<file path="src/rtl/serdes_pkg.sv">
// Shared 8b/10b receive-side constants and the word-aligner state type.
package serdes_pkg;

    localparam logic [6:0] COMMA_P = 7'b0011111;
    localparam logic [6:0] COMMA_N = 7'b1100000;

    localparam logic [9:0] K28_5_RDN = 10'b0011111010;
    localparam logic [9:0] K28_5_RDP = 10'b1100000101;

    typedef enum logic [1:0] {
        UNLOCKED  = 2'd0,
        CANDIDATE = 2'd1,
        LOCKED    = 2'd2
    } align_state_e;

    // Candidate symbol at offset k is win[19-k -: 10].
    function automatic logic [9:0] extract_sym(input logic [19:0] win, input logic [3:0] off);
        logic [19:0] sh;
        sh = win >> (5'd10 - 5'(off));
        return sh[9:0];
    endfunction

endpackage

</file>
<file path="src/rtl/comma_detect.sv">
// Combinational comma search over a 20-bit window; reports the lowest matching offset.
module comma_detect
    import serdes_pkg::*;
(
    input  logic [19:0] win_i,
    output logic        hit_o,
    output logic [3:0]  pos_o
);

    logic [6:0] slice;

    always_comb begin
        hit_o = 1'b0;
        pos_o = '0;
        slice = '0;
        for (int unsigned i = 0; i < 10; i++) begin
            slice = 7'(win_i >> (13 - i));
            if (!hit_o && (slice == COMMA_P || slice == COMMA_N)) begin
                hit_o = 1'b1;
                pos_o = 4'(i);
            end
        end
    end

endmodule

</file>
<file path="src/rtl/comma_aligner.sv">
// K28.5 word aligner with lock/unlock hysteresis feeding the 8b/10b decoder.
// Optional decoder-error lock monitor enabled by ALIGN_ERR_MON_EN.
module comma_aligner
    import serdes_pkg::*;
#(
    parameter int unsigned LOCK_CNT   = 3,
    parameter int unsigned UNLOCK_CNT = 4
`ifdef ALIGN_ERR_MON_EN
    ,
    parameter int unsigned ERR_WIN    = 16,
    parameter int unsigned ERR_MAX    = 4
`endif
) (
    input  logic       clk,
    input  logic       reset,
    input  logic [9:0] rx_word,
    input  logic       rx_valid,
`ifdef ALIGN_ERR_MON_EN
    input  logic       code_err_in,
    input  logic       disp_err_in,
`endif
    output logic [9:0] datout,
    output logic       dvalid,
    output logic       comma_det,
    output logic       locked,
    output logic [3:0] offset
);

    localparam logic [3:0] LOCK_N   = 4'(LOCK_CNT);
    localparam logic [3:0] UNLOCK_N = 4'(UNLOCK_CNT);

    align_state_e state_q, state_d;
    logic [9:0]   prev_q, cur_q, datout_q, sym_d;
    logic [1:0]   fill_q;
    logic [3:0]   off_q, off_d, cnt_q, cnt_d, miss_q, miss_d, pos;
    logic         dvalid_q, cdet_q, hit, win_vld, adv, sym_comma;

    assign win_vld = (fill_q == 2'd2);
    // Each window is evaluated once, on the edge that accepts the following word.
    assign adv     = rx_valid && win_vld;

    comma_detect u_det (
        .win_i ({prev_q, cur_q}),
        .hit_o (hit),
        .pos_o (pos)
    );

`ifdef ALIGN_ERR_MON_EN
    localparam int unsigned EW = $clog2(ERR_WIN + ERR_MAX + 1);
    logic [EW-1:0] errs_q, errs_d, wcnt_q, wcnt_d, errs_inc, wcnt_inc;
    logic          err_unlock;

    always_comb begin
        errs_d     = errs_q;
        wcnt_d     = wcnt_q;
        err_unlock = 1'b0;
        errs_inc   = errs_q + EW'(code_err_in | disp_err_in);
        wcnt_inc   = wcnt_q + EW'(1);
        if (state_q != LOCKED) begin
            errs_d = '0;
            wcnt_d = '0;
        end else if (adv) begin
            if (errs_inc >= EW'(ERR_MAX)) begin
                err_unlock = 1'b1;
                errs_d     = '0;
                wcnt_d     = '0;
            end else if (wcnt_inc >= EW'(ERR_WIN)) begin
                errs_d = '0;
                wcnt_d = '0;
            end else begin
                errs_d = errs_inc;
                wcnt_d = wcnt_inc;
            end
        end
    end

    always_ff @(posedge clk) begin
        if (reset) begin
            errs_q <= '0;
            wcnt_q <= '0;
        end else begin
            errs_q <= errs_d;
            wcnt_q <= wcnt_d;
        end
    end
`endif

    always_comb begin
        state_d = state_q;
        off_d   = off_q;
        cnt_d   = cnt_q;
        miss_d  = miss_q;
        if (adv && hit) begin
            case (state_q)
                UNLOCKED: begin
                    off_d = pos;
                    if (LOCK_N == 4'd1) begin
                        state_d = LOCKED;
                        cnt_d   = '0;
                    end else begin
                        state_d = CANDIDATE;
                        cnt_d   = 4'd1;
                    end
                end
                CANDIDATE: begin
                    if (pos != off_q) begin
                        off_d = pos;
                        cnt_d = 4'd1;
                    end else if (cnt_q + 4'd1 == LOCK_N) begin
                        state_d = LOCKED;
                        cnt_d   = '0;
                    end else begin
                        cnt_d = cnt_q + 4'd1;
                    end
                end
                LOCKED: begin
                    if (pos == off_q) begin
                        miss_d = '0;
                    end else if (miss_q + 4'd1 == UNLOCK_N) begin
                        state_d = UNLOCKED;
                        miss_d  = '0;
                    end else begin
                        miss_d = miss_q + 4'd1;
                    end
                end
                default: state_d = UNLOCKED;
            endcase
        end
`ifdef ALIGN_ERR_MON_EN
        if (err_unlock) begin
            state_d = UNLOCKED;
            miss_d  = '0;
        end
`endif
    end

    // Extract at the next offset so datout always matches the offset registered with it.
    assign sym_d     = extract_sym({prev_q, cur_q}, off_d);
    assign sym_comma = (sym_d[9:3] == COMMA_P) || (sym_d[9:3] == COMMA_N);

    always_ff @(posedge clk) begin
        if (reset) begin
            state_q  <= UNLOCKED;
            off_q    <= '0;
            cnt_q    <= '0;
            miss_q   <= '0;
            prev_q   <= '0;
            cur_q    <= '0;
            fill_q   <= '0;
            datout_q <= '0;
            dvalid_q <= 1'b0;
            cdet_q   <= 1'b0;
        end else begin
            state_q  <= state_d;
            off_q    <= off_d;
            cnt_q    <= cnt_d;
            miss_q   <= miss_d;
            dvalid_q <= adv;
            if (rx_valid) begin
                prev_q <= cur_q;
                cur_q  <= rx_word;
                if (fill_q != 2'd2) fill_q <= fill_q + 2'd1;
            end
            if (adv) begin
                datout_q <= sym_d;
                cdet_q   <= sym_comma;
            end
        end
    end

    assign datout    = datout_q;
    assign dvalid    = dvalid_q;
    assign comma_det = cdet_q;
    assign locked    = (state_q == LOCKED);
    assign offset    = off_q;

endmodule
</file>
<file path="config.mk">
export PLATFORM = asap7
export DESIGN_NAME = comma_aligner
export DESIGN_NICKNAME = d
export VERILOG_FILES = /design/src/rtl/serdes_pkg.sv /design/src/rtl/comma_detect.sv /design/src/rtl/comma_aligner.sv
export SDC_FILE = /design/constraint.sdc
export NUM_CORES = 1
export LEC_CHECK = 0
export ABC_AREA = 1
export BUFFER_PORTS_ARGS = -buffer_cell BUFx2_ASAP7_75t_R
export CORE_MARGIN = 1
export CORE_UTILIZATION = 43
export CORNER = BC
export DETAILED_ROUTE_END_ITERATION = 12
export PLACE_DENSITY = 0.72
export SETUP_SLACK_MARGIN = 15.0
export SLEW_MARGIN = 20
export SYNTH_ARGS = -nofsm -noshare
export SYNTH_HDL_FRONTEND = slang
export SYNTH_SLANG_ARGS = --single-unit
export TNS_END_PERCENT = 30
</file>
<file path="constraint.sdc">
# times in ps, capacitances in fF
create_clock -name clk -period 370 [get_ports clk]
set_input_delay 18.5 -clock clk [delete_from_list [all_inputs] [get_ports clk]]
set_output_delay 18.5 -clock clk [all_outputs]
set_load 3 [all_outputs]
</file>
# == Yosys cells after proc, flatten, opt, wreduce, memory -nomap -nowiden ==
# Cells that the tools add are included.
# op_classes
n_shift,1
add_sub_neg,4
eq_ne,34
reduce_logical,37
mux,32
# ops
cell,n
$eq A7 B5 Y1 const B,11
$eq A7 B7 Y1 const B,11
$mux W4,14
$shr A20 B5 Y10,1
$pmux W4 S2,2
$logic_and A1 B1 Y1,11
$logic_or A1 B1 Y1,11
$mux W1,11
$logic_not A1 Y1,9
$add A4 B1 Y4 const B,2
$mux W2,4
$ne A2 B2 Y1 const B,4
$pmux W2 S3,1
$reduce_and A2 Y1,3
$reduce_and A5 Y1,1
$sub A4 B4 Y5 const A,1
$eq A2 B2 Y1 const B,2
$eq A4 B2 Y1 const B,1
$eq A4 B3 Y1 const B,1
$eq A4 B4 Y1,1
$ne A4 B4 Y1,1
$add A2 B1 Y2 const B,1
$eq A2 B1 Y1 const B,1
$logic_not A2 Y1,1
2 further kinds,2
# totals
output_inout_bits,17
wordCells,118
input_bits,13
ff_bits,48

# == Logic depth before layout (Yosys ltp) ==
# Gate-level depths: netlist (run 1).
# logic_depth
depth_word,38
ltp_mapped,25
depth_no_buf,24

# == Modules after synthesis ==
# A second synthesis (run 1) with hierarchy kept.
# hier_totals
cells_unflattened,625
hier_area_um2,69.736
# by_module_without_submodules
mod,cells_per_inst,n_inst,area_per_inst_um2,seq_area_each_um2
comma_aligner,507,1,56.687,13.997
comma_detect,118,1,13.049,0.000

# == Least setup slack after synthesis (run 1) ==
# OpenSTA, ideal clock, no wires.
# synth_path
path_kind,register -> register
startpoint,register prev_q[8]
endpoint,"register cdet_q, in the netlist comma_det"
setup_time_ps,15.4
t_required_ps,354.6
synth_period_minus_slack_ps,421.1
path_stages_with_launch,23
arrival_time_ps,405.7
path_slack_ps,-51.1
n_path_buf,1
path_cell_list,DFFHQNx1 > INVx2 > OR3x1 > NOR2x1 > NOR2x1 > NAND2x2 > NOR3x2 > NAND3x2 > NOR2x1 > AOI21x1 > NOR2x1 > AOI21x1 > OAI21x1 > NAND2x1 > NAND2x2 > INVx3 > BUFx4f > OAI21x1 > NAND2x1 > NAND2x1 > NOR2x1 > AOI21x1 > AOI21x1
# synth_between
elab_chain_cells,38
word_cells_on_any_way,53
classes_between,add/sub (1); eq/ne (7); shift (1); mux (22); reduce/logical (22)
# synth_rtl
element,line,text
"start, declared",comma_aligner.sv:33,"logic [9:0] prev_q, cur_q, datout_q, sym_d;"
"start signal, assigned",comma_aligner.sv:160,prev_q <= cur_q;
$eq A7 B5 Y1 or $eq A7 B7 Y1 (tied branches),comma_detect.sv:18,if (!hit_o && (slice == COMMA_P || slice == COMMA_N)) begin
$logic_or A1 B1 Y1,comma_detect.sv:18,
$mux W1,comma_detect.sv:18,
$logic_not A1 Y1,comma_detect.sv:18,
$logic_and A1 B1 Y1,comma_detect.sv:18,
$mux W1,comma_detect.sv:18,
$logic_not A1 Y1,comma_detect.sv:18,
$logic_and A1 B1 Y1,comma_detect.sv:18,
[22 not listed],n/a,
$ne A4 B4 Y1,comma_aligner.sv:106,if (pos != off_q) begin
$mux W4,comma_aligner.sv:106,
$pmux W4 S2,comma_aligner.sv:94,case (state_q)
$mux W4,comma_aligner.sv:93,if (adv && hit) begin
$sub A4 B4 Y5,serdes_pkg.sv:19,sh = win >> (5'd10 - 5'(off));
$shr A20 B5 Y10 (*),serdes_pkg.sv:19,
$eq A7 B5 Y1 or $eq A7 B7 Y1 (tied branches),comma_aligner.sv:139,assign sym_comma = (sym_d[9:3] == COMMA_P) || (sym_d[9:3] == COMMA_N);
$logic_or A1 B1 Y1 (*),comma_aligner.sv:139,
"end signal, assigned",comma_aligner.sv:166,cdet_q <= sym_comma;
"end, declared",comma_aligner.sv:36,"logic dvalid_q, cdet_q, hit, win_vld, adv, sym_comma;"
# Mark *: on every way between the ends. The rest lies on a longest branch, timed or not.
# A chain may end at the register's enable or synchronous reset.

# == Final worst setup path (run 1) ==
# layout_path
startpoint,register prev_q[3]
endpoint,"register cdet_q, in the netlist comma_det"
# The elaborated chain is that of the path after synthesis.

==> results by group, run 1 <==
STA
  – Slew of the pin with the lowest slew margin: around 110 ps
  – Fin. Hold Viols: 0
  – Slew Viols, Final: 0
  – Fmax: 2.56 GHz
  – Final setup fails: 11
  – Slew margin rel.: approximately 66%
  – Final WS setup: -21.3 ps
  – Setup TNS: -126 ps
  – Min cycle time layout: between 300 and 400 ps
  – Layout Skew: 3.46 ps
  – Period Utilization, post-route: 106%
  – RSZ-0062 raised after global routing: yes

Logic synthesis
  – Syn_nets: between 600 and 700
  – Cell Area, Synth: about 70 um2
  – Avg Cell Area, Syn: around 0.11 um2
  – Count of different cell masters after synthesis: 38
  – Area leader, netlist: DFFHQNx1
  – Seq/Total Area, Yosys: between 20% and 30%
  – FFs w/ async S/R, synth: 0%
  – Synth Register Bits: 48
  – Post-synth top flop: DFFHQNx1
  – Share of the synthesized area in the top cell type: roughly 20%
  – Synth warn: 1
  – Synth Instances: about 630
  – Area contributors post-synth: DFFHQNx1 20%, AOI21x1 13%, NAND2x1 11%
  – Top post-synthesis cells by count: 86 x NAND2x1, 82 x NOR2x1, 78 x AOI21x1, 77 x INVx1
  – Most frequent cell after synthesis: NAND2x1

Finish
  – Area of the multi-input gates: 49.3 um2
  – Share of layout cells above drive strength 1: approximately 40%
  – Nets: 805
  – Register area: around 14 um2
  – Ant diodes: 0
  – Post-route cell area: 88.6 um2
  – P&R area growth vs syn: 27.2%
  – FILL cells: a little under 800

Floorplanning
  – Std-Cell Rows: between 40 and 50
  – Starting Density: 44.2%
  – Overall die width: 14.7 um
  – Core area: roughly 160 um2
  – IO Pins: 30
  – Die ar.: about 220 um2
  – Die Span Y: about 15 um

Placed design
  – Post-detail-place hpwl: around 1200 um
  – Placed cell area: approximately 82 um2
  – Placer Congestion: approximately 0.55
  – I/O Buffers: 29

Power
  – Logic pwr share: between 30% and 40%
  – Switching share of power: around 35%
  – Power Density: 5620 mW/mm2
  – Net Sw Power: 0.172 mW
  – Worst VDD drop: approximately 2100 uV
  – Total internal power: roughly 0.33 mW
  – Power Total: between 0.4 and 0.5 mW
  – Pleak: between 60 and 70 nW
  – Part of the power in registers: a little over two fifths
  – Clock share of power: between 20% and 30%

Critical path
  – Critical path required time: 407 ps
  – Critical Path AT: between 400 and 500 ps
  – CP Launch Type: register
  – Setup Crit Path Kind: reg -> reg
  – Crit end category: register
  – Crit-path max FO: 9

Hold path
  – HP Class: in -> reg

Run status
  – Failing checks: setup timing
  – Outcome: complete, but fails checks

Drt
  – DRT iter0 DRCs: 108
  – Final WL: 1530 um
  – WL/cell: 1.73 um
  – Via/cell ratio: about 6.5
  – ANT nets after route: 0
  – DRT Pass-1 Iters: 3
  – Vias after detailed routing: around 5700
  – Remaining DRCs: 0

Clock network
  – Clock sink count: 48
  – CTS root buf: BUFx4
  – Clock latency on the worst-skew pair: roughly 46 ps
  – CTS Buf Count: 5
  – Worst-path clk slew: ~21 ps
  – CTS Buffer Depth: 2
  – Htree depth: 2
  – CTS tree: done

Global route
  – First-pass GRT wire length: 2560 um
  – GR Overflow Total: 0
  – Vias in the first global route: 5508
  – Tot GR Track Use: under 10%
  – Largest net degree at the start of global routing: 29

Run
  – Max_cap viols: 0
-- flip-flops by register name (all words and copies together), names as in the netlist --
register / flops
state_q: 2
datout: 10
comma_det: 1
prev_q: 10
cnt_q: 4
offset: 4
dvalid: 1
cur_q: 10
miss_q: 4
fill_q: 2
-- what timing repair did --
item	in CTS	in global routing
setup buffers	19	1
setup endpoints to repair	12	19
pin swaps	39	13
cloned	2	0
endpoints found under the hold margin	15	0
gates resized for setup	32	4
hold buffers	21	0
-- power by group through the flow --
stage / clock network (mW) / registers [mW] / logic (mW)
floorplan: 0 / 0.216 / 0.127
global placement: 0 / 0.216 / 0.168
detailed placement: 0 / 0.216 / 0.170
CTS: 0.110 / 0.209 / 0.179
global route: 0.116 / 0.209 / 0.188
finish: 0.109 / 0.209 / 0.180
-- worst paths after layout --
check	from	to	cells past startpoint	slack, ps
max reg2reg	prev_q[3]$_SDFFE_PP0P_	comma_det$_SDFFE_PP0P_	27	-21
max	prev_q[3]$_SDFFE_PP0P_	comma_det$_SDFFE_PP0P_	27	-21
min reg2reg	datout[2]$_SDFFE_PP0P_	datout[2]$_SDFFE_PP0P_	1	36
min	reset	miss_q[2]$_SDFFE_PP0P_	3	7
-- kinds of logic after synthesis --
kind of cell / share of synthesized area, %
buf+inv: 10.6
flops: 20.1
compound gates: 32.7
simple gates: 35.0
xor+xnor: 1.61
-- placed cells by master (no fill, tap or decap), types with 17 or more instances in the layout --
cell	instances
NAND2x2	17
OA21x2	48
BUFx6f	28
BUFx3	112
AO21x1	23
BUFx2	52
AOI21x1	78
NOR2x1	81
NAND2x1	79
OAI21x1	36
AND3x1	17
INVx1	76
DFFHQNx1	45
-- cell type report --
class	instances	area share, %
multi-input combinational	460	55.7
timing repair buffer	192	20.2
sequential	48	15.9
inverter	85	4.46
tap	92	3.03
clock buffer	6	0.659
clock inverter	2	0.165
-- metal layers --
metal / track usage (%) / vias up / wire length, um
M1: - / 2375 / -
M5: 1.29 / 0 / 17
M7: 0 / - / 0
M2: 20.5 / 3083 / 589
M6: 0 / 0 / 0
M3: 20.0 / 251 / 811
M4: 1.80 / 19 / 115
-- worst max-delay path, stage by stage, from the launching register on --
cell and delay, ps:
DFFHQNx1 41, BUFx6f 18, NAND2x1 9, INVx1 10
NAND2x1 12, NOR2x1 11, NOR2x1 14, NAND2x2 13
NOR3x2 15, NAND3x2 13, NOR2x1 11, AOI21x1 13
BUFx6f 18, NAND2x2 7, BUFx3 17, OAI21x1 14
AOI21x1 16, BUFx6f 16, NAND2x2 9, NAND2x2 11
INVx4 12, BUFx6f 16, OAI21x1 9, NAND2x1 12
OAI21x1 11, NOR2x1 10, NAND2x1 8, AOI21x1 8
-- stage by stage --
stage          worst slack (ps)  hold WS, ps  util (%)  instances
3_5_place_dp              -26.6         35.3      52.3        834
6_report                  -21.3         6.97      56.2        885
4_1_cts                   -19.1         4.57      56.0        884
5_1_grt                   -38.1         6.13      56.2        885
2_1_floorplan             -46.7         23.6         -        627
3_3_place_gp              -18.7         35.2      52.3        834
Note: power is estimated with default switching activity, not from simulation.
==> run 2, diff against run 1 <==
--- a/config.mk
+++ b/config.mk
@@ -17,4 +17,4 @@
 export SYNTH_ARGS = -nofsm -noshare
 export SYNTH_HDL_FRONTEND = slang
 export SYNTH_SLANG_ARGS = --single-unit
-export TNS_END_PERCENT = 30
+export TNS_END_PERCENT = 20
==> run 2 against run 1 <==
  * The flow still finishes with violations (setup timing)
  * Count of clock-buffer cells in the layout down 1
  * Final area decreased by 1.1%
  * Register-to-register slack lost 6 ps
  * Routed wire length decreased by 2.3%
  * Sequential cell count stayed put
  * Utilization down 0.62 points
  * Fmax fell by 1.6%
  * Worst hold slack worse by 0.81 ps
  * Critical path type unchanged
  * Clock skew is 0.12 ps lower
  * Non-clock buffer count unchanged
  * Highest routed layer unchanged
  * Die area stayed put
  * Combinational power about the same
==> results by group, run 2 (synthesis results as in run 1) <==
Run status
  – Outcome: complete, but fails checks
  – Failing checks: setup timing

Clock network
  – Htree depth: 2 (unchanged)
  – CTS root buf: BUFx4
  – Clock sink count: 48 (unchanged)
  – Clock latency on the worst-skew pair: 45 ps (about the same)
  – Worst-path clk slew: 22 ps (about the same)
  – CTS tree: done
  – CTS Buffer Depth: 2 (unchanged)
  – CTS Buf Count: 5 (unchanged)

Finish
  – Nets: 805 (unchanged)
  – Most common cell after layout, fill and taps aside: BUFx3
  – Commonest cells after routing, fill and taps aside: 117 x BUFx3, 81 x NOR2x1, 78 x AOI21x1, 77 x INVx1, 77 x NAND2x1
  – Post-layout util: 55.6% (-0.62 points)
  – P&R area growth vs syn: 25.7%
  – FILL cells: 802 (+1.5%)
  – Share of layout cells above drive strength 1: 39.5% (-0.58 points)
  – Finished Layout Cells: 884 (-0.11%)
  – Ant diodes: 0 (unchanged)

STA
  – Final WS setup: -27.5 ps (-6.20 ps)
  – Final setup fails: 11 (unchanged)
  – Slew margin rel.: 66.1% (-0.17 points)
  – Slew Viols, Final: 0 (unchanged)
  – Period Utilization, post-route: 107% (+1.7 points)
  – Slew of the pin with the lowest slew margin: 108 ps (+0.553 ps)
  – Min Hold Slack: 6.17 ps (-0.806 ps)
  – Fin. Hold Viols: 0 (unchanged)
  – Min cycle time layout: 398 ps (+6.20 ps)
  – Layout Skew: 3.35 ps (-0.115 ps)
  – RSZ-0062 raised after global routing: yes
  – Fmax: 2.52 GHz (-1.6%)

Drt
  – Vias after detailed routing: 5726 (-0.035%)
  – Remaining DRCs: 0 (unchanged)
  – DRT iter0 DRCs: 87 (-19%)
  – Via/cell ratio: 6.48 (about the same)
  – Final WL: 1500 um (-2.3%)
  – M2 wire length: 580 um (-1.5%)
  – WL/cell: 1.69 um (-2.2%)
  – ANT nets after route: 0 (unchanged)
  – DRT Pass-1 Iters: 4 (+1)
  – Routed wire length on M3: 773 um (-4.7%)
  – M4 WL post-DR: 124 um (+7.8%)

Power
  – Worst VDD drop: 2030 uV (-2.3%)
  – Power Density: 5640 mW/mm2 (+0.37%)
  – Power Total: 0.494 mW (-0.73%)
  – Pleak: 65.8 nW (-2.0%)

Critical path
  – Worst path max stage delay: 56 ps (+15 ps)
  – Crit end category: register
  – Worst path slowest cell: DFFHQNx2
  – Critical path required time: 407 ps (about the same)
  – Crit-path max FO: 5 (-4)
  – Critical Path AT: 434 ps (+6 ps)
  – Most used cell, CP: NOR2x1
  – Crit-path cells: BUFx3 -> OR3x1 -> NOR2x1 -> NOR2x1 -> NAND2x2 -> NOR3x2 -> NAND3x2 -> NOR2x1 -> AOI21x1 -> BUFx6f -> NAND2x2 -> OAI21x1 -> BUFx3 -> NOR3x1 -> NOR2x1 -> BUFx6f -> AOI21x1 -> OAI21x1 -> NAND2x1 -> INVx1 -> NAND2x1 -> NOR2x1 -> NAND2x1 -> AOI21x1
  – Setup Crit Path Kind: reg -> reg
  – CP Launch Type: register

Run
  – Max_cap viols: 0 (unchanged)

Placed design
  – Post-detail-place hpwl: 1200 um (-2.1%)
  – I/O Buffers: 29 (unchanged)
  – Pre-CTS setup slack: -30.3 ps (-3.71 ps)
  – Placer Congestion: 0.557 (+1.1%)
  – Placed cells: 832 (-0.24%)

Floorplanning
  – Std-Cell Rows: 46 (unchanged)
  – Die ar.: 217 um2 (unchanged)
  – Die Span Y: 14.7 um (unchanged)
  – IO Pins: 30 (unchanged)
  – Starting Density: 44.2% (unchanged)
  – Core area: 158 um2 (unchanged)
  – Overall die width: 14.7 um (unchanged)

Global route
  – GR Overflow Total: 0 (unchanged)
  – First-pass GRT wire length: 2530 um (-1.1%)
  – Vias in the first global route: 5432 (-1.4%)
  – Largest net degree at the start of global routing: 29 (unchanged)
  – Tot GR Track Use: 8.94% (-0.16 points)

Hold path
  – HP Class: in -> reg
==> run 2: changes by cell type in the layout (fill, tap and decap cells not counted), moves of 2 or more <==
cell,before,now
NAND2x2,17,19
BUFx6f,28,22
BUFx4f,0,2
NAND2x1,79,77
NAND3x2,4,1
NAND3x1,6,9
BUFx3,112,117
==> run 2: final cells by class <==
| class | count | area (um2) | share of cell area, % |
|---|---|---|---|
| Tap cell | 92 | 2.68 | 3.06 |
| Clock inverter | 2 | 0.146 | 0.166 |
| Sequential cell | 48 | 14.0 | 16.0 |
| Inverter | 85 | 3.94 | 4.49 |
| Timing Repair Buffer | 192 | 17.4 | 19.9 |
| Multi-Input combinational cell | 460 | 48.9 | 55.8 |
| Clock buffer | 5 | 0.510 | 0.583 |
==> run 2: per-stage QoR <==
stage          instance area [um2]  setup TNS, ps
4_1_cts                       87.1           -114
5_1_grt                       87.6           -312
3_5_place_dp                  82.4           -128
6_report                      87.6           -150
3_3_place_gp                  82.4          -70.6
2_1_floorplan                 69.7           -282
==> run 2: what timing repair did <==
item,CTS,global route
gates cloned,3,1
resized for setup,22,3
setup buffers,16,4
pin swaps,37,19
endpoints found under the setup margin,12,16
hold buffers,21,0
endpoints found under the hold margin,15,0
==> run 2: path summary, 6_finish.rpt <==
| path | start | slack [ps] | depth (start not counted) | endpoint |
|---|---|---|---|---|
| setup / recovery | prev_q[6]$_SDFFE_PP0P_ | -28 | 24 | comma_det$_SDFFE_PP0P_ |
| hold / removal | reset | 6 | 3 | miss_q[2]$_SDFFE_PP0P_ |
| setup reg to reg | prev_q[6]$_SDFFE_PP0P_ | -28 | 24 | comma_det$_SDFFE_PP0P_ |
| hold reg to reg | datout[0]$_SDFFE_PP0P_ | 36 | 1 | datout[0]$_SDFFE_PP0P_ |
==> run 2: layer usage <==
layer  share of wire, %  track usage (%)
M6                    0                0
M4                  8.3             1.70
M7                    0                0
M5                  1.3             1.37
M2                   39             20.7
M3                   52             19.1
==> run 2: worst max-delay path: cells and delay by family (launching register included) <==
family | cells | cell delay, ps
simple gates | 14 | 171
compound gates | 5 | 68
flops | 1 | 56
buf+inv | 5 | 88
==> run 2: power breakdown <==
group | internal (mW) | switching [mW]
logic | 0.0857 | 0.0956
registers | 0.202 | 0.00610
clock network | 0.0357 | 0.0687
total | 0.324 | 0.170
==> run 3, diff against run 2 <==
--- a/config.mk
+++ b/config.mk
@@ -8,10 +8,10 @@
 export ABC_AREA = 1
 export BUFFER_PORTS_ARGS = -buffer_cell BUFx2_ASAP7_75t_R
 export CORE_MARGIN = 1
-export CORE_UTILIZATION = 43
+export CORE_UTILIZATION = 45
 export CORNER = BC
 export DETAILED_ROUTE_END_ITERATION = 12
-export PLACE_DENSITY = 0.72
+export PLACE_DENSITY = 0.74
 export SETUP_SLACK_MARGIN = 15.0
 export SLEW_MARGIN = 20
 export SYNTH_ARGS = -nofsm -noshare
==> run 3 against run 2 <==
  * The flow still finishes with violations (setup timing)
  * First-iteration DRC count unchanged
  * Sequential cell count unchanged
  * Sequential share of layout area up 0.083 points
  * Count of clock-buffer cells in the layout up 2
  * Register-to-register slack about the same
  * Final area down 0.52%
  * Worst hold slack worse by 1.8 ps
  * Highest routed layer unchanged
==> results by group, run 3 (synthesis results as in run 1) <==
STA
  – RSZ-0062 raised after global routing: yes
  – Fmax: 2.51 GHz (-0.33%)
  – Slew margin rel.: 64.8% (-1.3 points)
  – Min Hold Slack: 4.34 ps (-1.83 ps)
  – Final WS setup: -28.8 ps (-1.32 ps)
  – Slew Viols, Final: 0 (unchanged)
  – Layout Skew: 2.69 ps (-0.655 ps)
  – Fin. Hold Viols: 0 (unchanged)
  – Final setup fails: 11 (unchanged)
  – Setup TNS: -136 ps (+14.0 ps)
  – Period Utilization, post-route: 108% (+0.36 points)
  – Slew of the pin with the lowest slew margin: 113 ps (+4.06 ps)
  – Min cycle time layout: 399 ps (+1.32 ps)

Finish
  – Nets: 801 (-0.50%)
  – Most common cell after layout, fill and taps aside: BUFx3
  – Commonest cells after routing, fill and taps aside: 116 x BUFx3, 83 x NAND2x1, 82 x NOR2x1, 78 x AOI21x1, 76 x INVx1
  – Ant diodes: 0 (unchanged)
  – Post-route cell area: 87.1 um2 (-0.52%)
  – FILL cells: 743 (-7.4%)
  – P&R area growth vs syn: 25.1%
  – Finished Layout Cells: 879 (-0.57%)
  – Share of layout cells above drive strength 1: 38.5% (-0.99 points)

Global route
  – Largest net degree at the start of global routing: 30 (+3.4%)
  – Vias in the first global route: 5345 (-1.6%)
  – GR Overflow Total: 0 (unchanged)
  – First-pass GRT wire length: 2450 um (-2.9%)
  – Tot GR Track Use: 8.90% (-0.035 points)

Critical path
  – Critical path required time: 414 ps (+8 ps)
  – Crit-path max FO: 19 (+14)
  – Critical Path AT: 443 ps (+9 ps)
  – Crit end category: register
  – CP Launch Type: register
  – Setup Crit Path Kind: reg -> reg

Drt
  – M4 WL post-DR: 92 um (-26%)
  – Via/cell ratio: 6.43 (-0.80%)
  – Final WL: 1470 um (-1.7%)
  – Remaining DRCs: 0 (unchanged)
  – M2 wire length: 582 um (+0.34%)
  – Routed wire length on M3: 775 um (+0.26%)
  – Vias after detailed routing: 5648 (-1.4%)
  – WL/cell: 1.67 um (-1.2%)
  – ANT nets after route: 0 (unchanged)
  – DRT iter0 DRCs: 87 (unchanged)
  – DRT Pass-1 Iters: 4 (unchanged)

Power
  – Pleak: 65.5 nW (-0.47%)
  – Power Total: 0.502 mW (+1.5%)
  – Power Density: 5760 mW/mm2 (+2.1%)
  – Worst VDD drop: 2320 uV (+14%)

Clock network
  – CTS tree: done
  – Clock sink count: 48 (unchanged)
  – Htree depth: 2 (unchanged)
  – CTS root buf: BUFx4
  – Worst-path clk slew: 21 ps (about the same)
  – Clock latency on the worst-skew pair: 45 ps (about the same)
  – CTS Buf Count: 5 (unchanged)
  – CTS Buffer Depth: 2 (unchanged)

Placed design
  – Post-detail-place hpwl: 1190 um (-0.84%)
  – I/O Buffers: 29 (unchanged)
  – Placed cells: 829 (-0.36%)
  – Placer Congestion: 0.588 (+5.5%)
  – Placed cell area: 82.1 um2 (-0.32%)

Run
  – Max_cap viols: 0 (unchanged)

Floorplanning
  – Starting Density: 46.4% (+2.2 points)
  – Die Span Y: 14.4 um (-1.9%)
  – Core area: 150 um2 (-4.7%)
  – Die ar.: 209 um2 (-3.8%)
  – IO Pins: 30 (unchanged)
  – Std-Cell Rows: 45 (-2.2%)
  – Overall die width: 14.4 um (-1.9%)

Hold path
  – HP Class: in -> reg

Run status
  – Outcome: complete, but fails checks
  – Failing checks: setup timing
## run 3: cell count changes in the layout (fill, tap and decap cells not counted), moves of 2 or more
cell	delta
BUFx6f	-5
BUFx4f	+3
BUFx12f	+2
NAND2x1	+6
NAND2x2	-6
## run 3: area by class of cell
| class | count | area (um2) | area share, % |
|---|---|---|---|
| clock inverter | 1 | 0.0729 | 0.0837 |
| tap | 90 | 2.62 | 3.01 |
| clock buffer | 7 | 0.744 | 0.853 |
| timing repair buffer | 188 | 17.1 | 19.7 |
| multi-input combinational | 460 | 48.6 | 55.7 |
| inverter | 85 | 3.94 | 4.52 |
| sequential | 48 | 14.0 | 16.1 |
## run 3: metrics by stage
stage | utilization [%] | setup slack (ps)
4_1_cts | 57.5 | -23.2
6_report | 58.0 | -28.8
3_3_place_gp | 54.6 | -22.4
5_1_grt | 58.0 | -41.8
3_5_place_dp | 54.6 | -31.7
2_1_floorplan | - | -46.7
## run 3: worst paths after layout
kind                          startpoint                     end  slack (ps)  cells after the start
hold / removal                     reset  miss_q[2]$_SDFFE_PP0P_           4                      3
hold reg to reg   datout[3]$_SDFFE_PP0P_  datout[3]$_SDFFE_PP0P_          36                      1
setup reg to reg  prev_q[6]$_SDFFE_PP0P_  comma_det$_SDFFE_PP0P_         -29                     22
setup / recovery  prev_q[6]$_SDFFE_PP0P_  comma_det$_SDFFE_PP0P_         -29                     22
## run 3: routing by layer
metal	share of wire (%)	vias to the layer above	track usage, %
M3	53	208	19.2
M5	1.5	0	1.81
M4	6.3	19	1.62
M2	40	3050	20.1
M1	-	2371	-
M6	0	0	0
M7	0	-	0
## run 3: repair_timing
action / 4_1_cts / 5_1_grt
resized for setup: 13 / 4
pin swaps: 20 / 7
endpoints found under the hold margin: 15 / 0
gates cloned: 1 / 1
setup buffers: 14 / 5
endpoints found under the setup margin: 12 / 12
hold buffers: 21 / 0
## run 3: worst max-delay path: stages (launching register included)
cell      delay (ps)
DFFHQNx2          56
BUFx3             19
OR3x1             26
OAI22x1           13
NOR2x1            12
NAND3x1           16
NOR2x1            17
BUFx3             17
AOI21x1           10
OAI21x1           13
BUFx3             19
OAI21x1           19
XOR2x2            35
BUFx12f           16
NAND2x1           13
AOI21x1           12
OAI21x1            9
NAND2x1           15
INVx1              9
NAND2x1           12
NOR2x1            10
NAND2x1           10
AOI21x1            9
## run 3: power breakdown
part / internal, mW / switching, mW
clock network: 0.0471 / 0.0680
registers: 0.202 / 0.00622
logic: 0.0836 / 0.0946
total: 0.333 / 0.169
